### src/rtl/y86_pkg.sv
`default_nettype none
// +----------------------------------------------------------------------+
// | Package   : y86_pkg                                                  |
// | Purpose   : Shared Y86-64 constants: instruction codes, the "no      |
// |             register" id and the stack pointer id.                   |
// | Revision  : 1.0  initial release                                     |
// +----------------------------------------------------------------------+
package y86_pkg;

  localparam logic [3:0] I_HALT   = 4'h0;
  localparam logic [3:0] I_NOP    = 4'h1;
  localparam logic [3:0] I_RRMOVQ = 4'h2;
  localparam logic [3:0] I_IRMOVQ = 4'h3;
  localparam logic [3:0] I_RMMOVQ = 4'h4;
  localparam logic [3:0] I_MRMOVQ = 4'h5;
  localparam logic [3:0] I_OPQ    = 4'h6;
  localparam logic [3:0] I_JXX    = 4'h7;
  localparam logic [3:0] I_CALL   = 4'h8;
  localparam logic [3:0] I_RET    = 4'h9;
  localparam logic [3:0] I_PUSHQ  = 4'hA;
  localparam logic [3:0] I_POPQ   = 4'hB;

  localparam logic [3:0] RNONE    = 4'hF;
  localparam logic [3:0] RSP      = 4'h4;

  localparam int unsigned NUM_REGS = 15;

endpackage : y86_pkg
`default_nettype wire

### src/rtl/decode_regfile_if.sv
`default_nettype none
// +----------------------------------------------------------------------+
// | Interface : decode_regfile_if                                        |
// | Purpose   : Decode request, writeback and registered operand bundle  |
// |             of the decode stage register file.                       |
// | Ports     : dec_valid/icode/rA/rB        decode request              |
// |             wb_valid/wb_dst*/wb_val*     writeback                   |
// |             valA/valB/srcA_q/srcB_q/     registered decode result    |
// |             out_valid                                                |
// | Modports  : master (pipeline side), slave (decode_regfile)           |
// | Revision  : 1.0  initial release                                     |
// +----------------------------------------------------------------------+
interface decode_regfile_if #(
  parameter int W = 64
);

  logic         dec_valid;
  logic [3:0]   icode;
  logic [3:0]   rA;
  logic [3:0]   rB;
  logic         wb_valid;
  logic [3:0]   wb_dstE;
  logic [3:0]   wb_dstM;
  logic [W-1:0] wb_valE;
  logic [W-1:0] wb_valM;
  logic [W-1:0] valA;
  logic [W-1:0] valB;
  logic [3:0]   srcA_q;
  logic [3:0]   srcB_q;
  logic         out_valid;

  modport master (
    output dec_valid, icode, rA, rB,
    output wb_valid, wb_dstE, wb_dstM, wb_valE, wb_valM,
    input  valA, valB, srcA_q, srcB_q, out_valid
  );

  modport slave (
    input  dec_valid, icode, rA, rB,
    input  wb_valid, wb_dstE, wb_dstM, wb_valE, wb_valM,
    output valA, valB, srcA_q, srcB_q, out_valid
  );

endinterface : decode_regfile_if
`default_nettype wire

### src/rtl/y86_src_sel.sv
`default_nettype none
// +----------------------------------------------------------------------+
// | Module    : y86_src_sel                                              |
// | Purpose   : Combinational source register selection for Y86-64.      |
// | Ports     : icode, rA, rB (in)  -> srcA, srcB (out)                  |
// | Revision  : 1.0  initial release                                     |
// +----------------------------------------------------------------------+
module y86_src_sel
  import y86_pkg::*;
(
  input  wire logic [3:0] icode,
  input  wire logic [3:0] rA,
  input  wire logic [3:0] rB,
  output logic      [3:0] srcA,
  output logic      [3:0] srcB
);

  always_comb begin
    srcA = RNONE;
    unique case (icode)
      I_RRMOVQ, I_RMMOVQ, I_OPQ, I_PUSHQ: srcA = rA;
      I_RET, I_POPQ:                      srcA = RSP;
      default:                            srcA = RNONE;
    endcase
  end

  always_comb begin
    srcB = RNONE;
    unique case (icode)
      I_RMMOVQ, I_MRMOVQ, I_OPQ:          srcB = rB;
      I_CALL, I_RET, I_PUSHQ, I_POPQ:     srcB = RSP;
      default:                            srcB = RNONE;
    endcase
  end

endmodule : y86_src_sel
`default_nettype wire

### src/rtl/decode_regfile.sv
`default_nettype none
// +----------------------------------------------------------------------+
// | Module    : decode_regfile                                           |
// | Purpose   : Y86-64 decode stage: 15-entry register file with         |
// |             writeback-to-read bypass and registered operands.        |
// | Ports     : clk, rst (async, active-high)                            |
// |             bus : decode_regfile_if.slave (request/writeback/result) |
// | Revision  : 1.0  initial release                                     |
// +----------------------------------------------------------------------+
module decode_regfile
  import y86_pkg::*;
#(
  parameter int           W        = 64,
  parameter logic [W-1:0] RSP_INIT = 64'h0000_0000_0000_0200
) (
  input wire logic         clk,
  input wire logic         rst,
  decode_regfile_if.slave  bus
);

  logic [3:0]         w_srcA;
  logic [3:0]         w_srcB;
  logic [15:0][W-1:0] w_rf;     // id 15 is a hard-wired zero entry
  logic [W-1:0]       w_opA;
  logic [W-1:0]       w_opB;

  logic [W-1:0]       r_valA;
  logic [W-1:0]       r_valB;
  logic [3:0]         r_srcA_q;
  logic [3:0]         r_srcB_q;
  logic               r_out_valid;

  y86_src_sel u_src_sel (
    .icode (bus.icode),
    .rA    (bus.rA),
    .rB    (bus.rB),
    .srcA  (w_srcA),
    .srcB  (w_srcB)
  );

  // One register per id; M is tested first so it wins when both ports
  // target the same register.
  for (genvar gi = 0; gi < NUM_REGS; gi++) begin : g_reg
    localparam logic [3:0]   c_id  = 4'(gi);
    localparam logic [W-1:0] c_rst = (c_id == RSP) ? RSP_INIT : '0;
    logic [W-1:0] r_q;

    always_ff @(posedge clk or posedge rst) begin
      if (rst) begin
        r_q <= c_rst;
      end else if (bus.wb_valid && (bus.wb_dstM == c_id)) begin
        r_q <= bus.wb_valM;
      end else if (bus.wb_valid && (bus.wb_dstE == c_id)) begin
        r_q <= bus.wb_valE;
      end
    end

    assign w_rf[gi] = r_q;
  end : g_reg

  assign w_rf[15] = '0;

  // Read port with bypass: a read of a register being written this cycle
  // returns the value that lands in it (M over E). RNONE never matches a
  // bypass because it must always read as zero.
  function automatic logic [W-1:0] read_port(
    input logic [3:0]         src,
    input logic               wb_valid,
    input logic [3:0]         dstE,
    input logic [3:0]         dstM,
    input logic [W-1:0]       valE,
    input logic [W-1:0]       valM,
    input logic [15:0][W-1:0] rf
  );
    if (src == RNONE)                  return '0;
    else if (wb_valid && dstM == src)  return valM;
    else if (wb_valid && dstE == src)  return valE;
    else                               return rf[src];
  endfunction

  always_comb begin
    w_opA = read_port(w_srcA, bus.wb_valid, bus.wb_dstE, bus.wb_dstM,
                      bus.wb_valE, bus.wb_valM, w_rf);
    w_opB = read_port(w_srcB, bus.wb_valid, bus.wb_dstE, bus.wb_dstM,
                      bus.wb_valE, bus.wb_valM, w_rf);
  end

  // Operand registers hold their last decode while no request is present.
  always_ff @(posedge clk or posedge rst) begin
    if (rst) begin
      r_valA      <= '0;
      r_valB      <= '0;
      r_srcA_q    <= RNONE;
      r_srcB_q    <= RNONE;
      r_out_valid <= 1'b0;
    end else if (bus.dec_valid) begin
      r_valA      <= w_opA;
      r_valB      <= w_opB;
      r_srcA_q    <= w_srcA;
      r_srcB_q    <= w_srcB;
      r_out_valid <= 1'b1;
    end else begin
      r_out_valid <= 1'b0;
    end
  end

  assign bus.valA      = r_valA;
  assign bus.valB      = r_valB;
  assign bus.srcA_q    = r_srcA_q;
  assign bus.srcB_q    = r_srcB_q;
  assign bus.out_valid = r_out_valid;

endmodule : decode_regfile
`default_nettype wire

### src/flat_wrapper.sv
// flat-port wrapper written by rule: the top's interface ports become plain ports
module decode_regfile_flat import y86_pkg::*;
#(
  parameter int           W        = 64,
  parameter logic [W-1:0] RSP_INIT = 64'h0000_0000_0000_0200
)
  (clk, rst, bus_dec_valid, bus_icode, bus_rA, bus_rB, bus_wb_valid, bus_wb_dstE, bus_wb_dstM, bus_wb_valE, bus_wb_valM, bus_valA, bus_valB, bus_srcA_q, bus_srcB_q, bus_out_valid);
  decode_regfile_if #(.W(W)) bus_i ();
  input wire logic clk;
  input wire logic rst;
  input wire logic [$bits(bus_i.dec_valid)-1:0] bus_dec_valid;
  input wire logic [$bits(bus_i.icode)-1:0] bus_icode;
  input wire logic [$bits(bus_i.rA)-1:0] bus_rA;
  input wire logic [$bits(bus_i.rB)-1:0] bus_rB;
  input wire logic [$bits(bus_i.wb_valid)-1:0] bus_wb_valid;
  input wire logic [$bits(bus_i.wb_dstE)-1:0] bus_wb_dstE;
  input wire logic [$bits(bus_i.wb_dstM)-1:0] bus_wb_dstM;
  input wire logic [$bits(bus_i.wb_valE)-1:0] bus_wb_valE;
  input wire logic [$bits(bus_i.wb_valM)-1:0] bus_wb_valM;
  output wire logic [$bits(bus_i.valA)-1:0] bus_valA;
  output wire logic [$bits(bus_i.valB)-1:0] bus_valB;
  output wire logic [$bits(bus_i.srcA_q)-1:0] bus_srcA_q;
  output wire logic [$bits(bus_i.srcB_q)-1:0] bus_srcB_q;
  output wire logic [$bits(bus_i.out_valid)-1:0] bus_out_valid;
  assign bus_i.dec_valid = bus_dec_valid;
  assign bus_i.icode = bus_icode;
  assign bus_i.rA = bus_rA;
  assign bus_i.rB = bus_rB;
  assign bus_i.wb_valid = bus_wb_valid;
  assign bus_i.wb_dstE = bus_wb_dstE;
  assign bus_i.wb_dstM = bus_wb_dstM;
  assign bus_i.wb_valE = bus_wb_valE;
  assign bus_i.wb_valM = bus_wb_valM;
  assign bus_valA = bus_i.valA;
  assign bus_valB = bus_i.valB;
  assign bus_srcA_q = bus_i.srcA_q;
  assign bus_srcB_q = bus_i.srcB_q;
  assign bus_out_valid = bus_i.out_valid;
  decode_regfile #(.W(W), .RSP_INIT(RSP_INIT)) u_core (.clk(clk), .rst(rst), .bus(bus_i));
endmodule
### config.mk
export PLATFORM = ihp-sg13g2
export DESIGN_NAME = decode_regfile_flat
export DESIGN_NICKNAME = d
export VERILOG_FILES = /design/src/rtl/y86_pkg.sv /design/src/rtl/decode_regfile_if.sv /design/src/rtl/y86_src_sel.sv /design/src/rtl/decode_regfile.sv /design/src/flat_wrapper.sv
export SDC_FILE = /design/constraint.sdc
export NUM_CORES = 2
export LEC_CHECK = 0
export BUFFER_PORTS_ARGS = -buffer_cell sg13g2_buf_2
export CELL_PAD_IN_SITES_DETAIL_PLACEMENT = 0
export CELL_PAD_IN_SITES_GLOBAL_PLACEMENT = 1
export CORE_MARGIN = 20
export CORE_UTILIZATION = 25
export CTS_CLUSTER_SIZE = 4
export DETAILED_ROUTE_END_ITERATION = 12
export PLACE_DENSITY = 0.53
export SYNTH_ARGS = -nofsm -noshare
export SYNTH_HDL_FRONTEND = slang
export SYNTH_HIERARCHICAL = 1
export SYNTH_SLANG_ARGS = --single-unit
### constraint.sdc
create_clock -name clk -period 24.1 [get_ports clk]
set_clock_uncertainty 0.15 [all_clocks]
set_input_delay 2.41 -clock clk [delete_from_list [all_inputs] [get_ports clk]]
set_output_delay 2.41 -clock clk [all_outputs]
set_load 0.05 [all_outputs]
==> metrics <==
outcome finished, violations left; failing checks max-fanout violations; max frequency 156.7 MHz; CTS Buffer Depth 4; DIE WIDTH 759.8 um; Worst path depth 16; Tcrit/Tclk final 0.2648; r2r startpoint u_core/g_reg[13].r_q[56]; Arr. time, crit path 6.56 ns; Pre-antenna DRT Iters 5; crit path launch type input pin; critical path required time 24.28 ns; critical path endpoint category flip-flop; num rows 189; cell repeated most along the worst path buf_1; grt ovf 0; vias in the first global route 64700; Clk pin slew, worst setup/hold paths 0.02 ns; Max VDD drop 0.001160 V; Worst R2R End u_core/bus.valB[56]; Hold Vio Cnt, Final 0; DIE AREA 0.5773 mm2; Inst Count DP 8430; r2r setup slk 22.75 ns; post-synthesis net count 7901; total negative slack 0 ns; Resize count post-CTS 0; Yosys cell types 38; CTS Hold Bufs 0; yosys warns 5; initial antenna violation count 9; Top FF cell, synth dfrbpq_1; WL per Instance 48.71 um; share of cells above drive strength 1 0.07947; Mapped Cells 7749; pin count of the biggest net entering global routing 17; Slew Limit Headroom 0.4820; Initial Util 0.2520; max-fanout violation count 1; first-pass GRT wire length 594.4 mm; number of clock buffers inserted by TritonCTS 356; Vias 63884; Slew @ Worst Pin 1.299 ns; max-cap violations 0; Critical Path End u_core/bus.valA[4]; initial drt markers 3906; Clk Latency, worst-skew pair 0.46 ns; H-tree levels 6; Total GRT Usage 0.09271; Pins Over Slew Limit 0; HPWL Detailed 341.5 mm; PortBufs 288; synthesized area 0.1295 mm2; NumNets Final 8940; worst min path class reg -> reg; IO Pins 289; postcts setup bufs 0; core box area 0.5140 mm2; fin crit period 6.382 ns; CP max stage cell a221oi_1; clk root buf buf_16; post-DR vias/cell 7.232; die height 759.8 um; Layout area overhead 15.10%; Seq cells post-synth 1097; # Taps 0; crit path kind in -> reg; Cell Pwr Density 51.13 mW/mm2; Place WS 17.30 ns; beginning of the critical path bus_icode[1]; DRC violations left 0; DRT Wirelength 430.3 mm; worst reg-to-reg path cell count 5; post-synthesis sequential area ratio 0.4149; P_leak 23780 nW; fin worst setup slack 17.72 ns; Worst Path Buf+Inv 9; family with the most delay on the worst path buffers and inverters; GP Congestion 0.5053; DRT antenna net count 0; setup violators final 0; RSZ-0062 raised after global routing no; largest stage delay on the critical path 0.80 ns; Avg Cell Area, Syn 16.72 um2; worst-path fanout max 8; Final Non-Filler Cells 8834; CP cell instances buf_2, inv_1, a21oi_1, a22oi_1, buf_1, buf_1, nand4_1, nand2_1, a221oi_1, buf_1, buf_1, buf_1, buf_1, buf_1, o21ai_1, nand3_1; CTS tree built; clock sink count 1097
-- final cells by class --
type	count	area, um2
fill	34073	365000
multi-input combinational	5530	63700
sequential	1097	53740
clock buffer	401	18190
timing repair buffer	1705	12900
inverter	98	537.1
clock inverter	2	12.70
antenna	1	5.443
-- cells by family (layout without fill, tap and decap cells) --
| family | after synthesis | in the layout | share of synthesized area |
|---|---|---|---|
| AND/OR/NAND/NOR | 2368 | 2368 | 0.1545 |
| AO/OA/AOI/OAI | 2336 | 2336 | 0.1747 |
| buffers and inverters | 1122 | 2206 | 0.09332 |
| flip-flops | 1097 | 1097 | 0.4149 |
| multiplexers | 810 | 810 | 0.1608 |
| XOR/XNOR | 16 | 16 | 0.001793 |
| other | 0 | 1 | 0 |
-- report_power, final --
group          switching (W)  internal (W)
sequential          0.000217       0.00299
clock               0.000893       0.00241
combinational       0.000543      0.000542
total                0.00165       0.00595
-- stage by stage --
stage	hold slack [ns]	utilization	power, W	cell area, um2
after floorplan	0.1491	-	0.004163	129500
after global placement	0.1601	0.2546	0.004282	130900
after detailed placement	0.1599	0.2546	0.004298	130900
after CTS	0.1656	0.2900	0.007598	149100
after global routing	0.1768	0.2900	0.007828	149100
final	0.1640	0.2900	0.007623	149100
-- cell usage after synthesis (50+ instances only) --
master	n	share of area
a21oi_1	863	0.060
a22oi_1	208	0.017
buf_4	281	0.031
nand4_1	60	0.0050
a221oi_1	149	0.017
inv_1	96	0.0040
o21ai_1	1047	0.073
nor2_1	150	0.0084
dfrbpq_1	1097	0.41
mux2_1	503	0.070
a21o_1	68	0.0067
mux4_1	307	0.090
nand2_1	850	0.048
buf_2	333	0.023
and2_1	50	0.0035
nor2b_1	867	0.061
nand3_1	162	0.011
nor3_1	134	0.0094
buf_1	325	0.018
buf_8	81	0.015
-- worst min path at each step --
stage | from | slack, ns | cells after the start | end
final | u_core/bus.srcA_q[2] | 0.16 | 1 | u_core/bus.srcA_q[2]
after global routing | u_core/bus.srcA_q[2] | 0.18 | 1 | u_core/bus.srcA_q[2]
after CTS | u_core/bus.srcA_q[2] | 0.17 | 1 | u_core/bus.srcA_q[2]
after detailed placement | u_core/bus.srcA_q[2] | 0.16 | 1 | u_core/bus.srcA_q[2]
after global placement | u_core/bus.srcA_q[2] | 0.16 | 1 | u_core/bus.srcA_q[2]
after floorplan | u_core/bus.srcA_q[0] | 0.15 | 1 | u_core/bus.srcA_q[0]
-- cells in the final DEF (no fill, tap or decap), types with 4 or more instances in the layout --
master and instances:
nand3_1 162, nor4_1 20, nand2b_1 26, buf_1 1417, and2_1 50, a221oi_1 149
xnor2_1 4, a21o_1 68, nand3b_1 18, buf_16 401, a21oi_1 863, nor2b_1 867
a22oi_1 208, mux4_1 307, nor3_1 134, and3_1 6, nand2_1 850, dfrbpq_1 1097
nor2_1 150, or3_1 7, and4_1 6, mux2_1 503, inv_1 97, xor2_1 12
nand4_1 60, buf_2 288, o21ai_1 1047
-- flip-flops by register name (all words and copies together), names as in the netlist --
register / cells
u_core/bus.srcA_q: 4
u_core/bus.valB: 64
u_core/g.r_q: 960
u_core/bus.out_valid: 1
u_core/bus.valA: 64
u_core/bus.srcB_q: 4
-- layer usage --
| metal | vias to the layer above | share of wire | routed length [um] | track usage |
|---|---|---|---|---|
| Metal5 | - | 0.0020 | 873 | 0.0005151 |
| Metal4 | 44 | 0.033 | 14140 | 0.002003 |
| Metal3 | 1654 | 0.49 | 208800 | 0.1651 |
| Metal2 | 31408 | 0.48 | 206500 | 0.2064 |
| Metal1 | 30778 | - | - | - |
No activity file was read; power rests on OpenSTA's default activity.
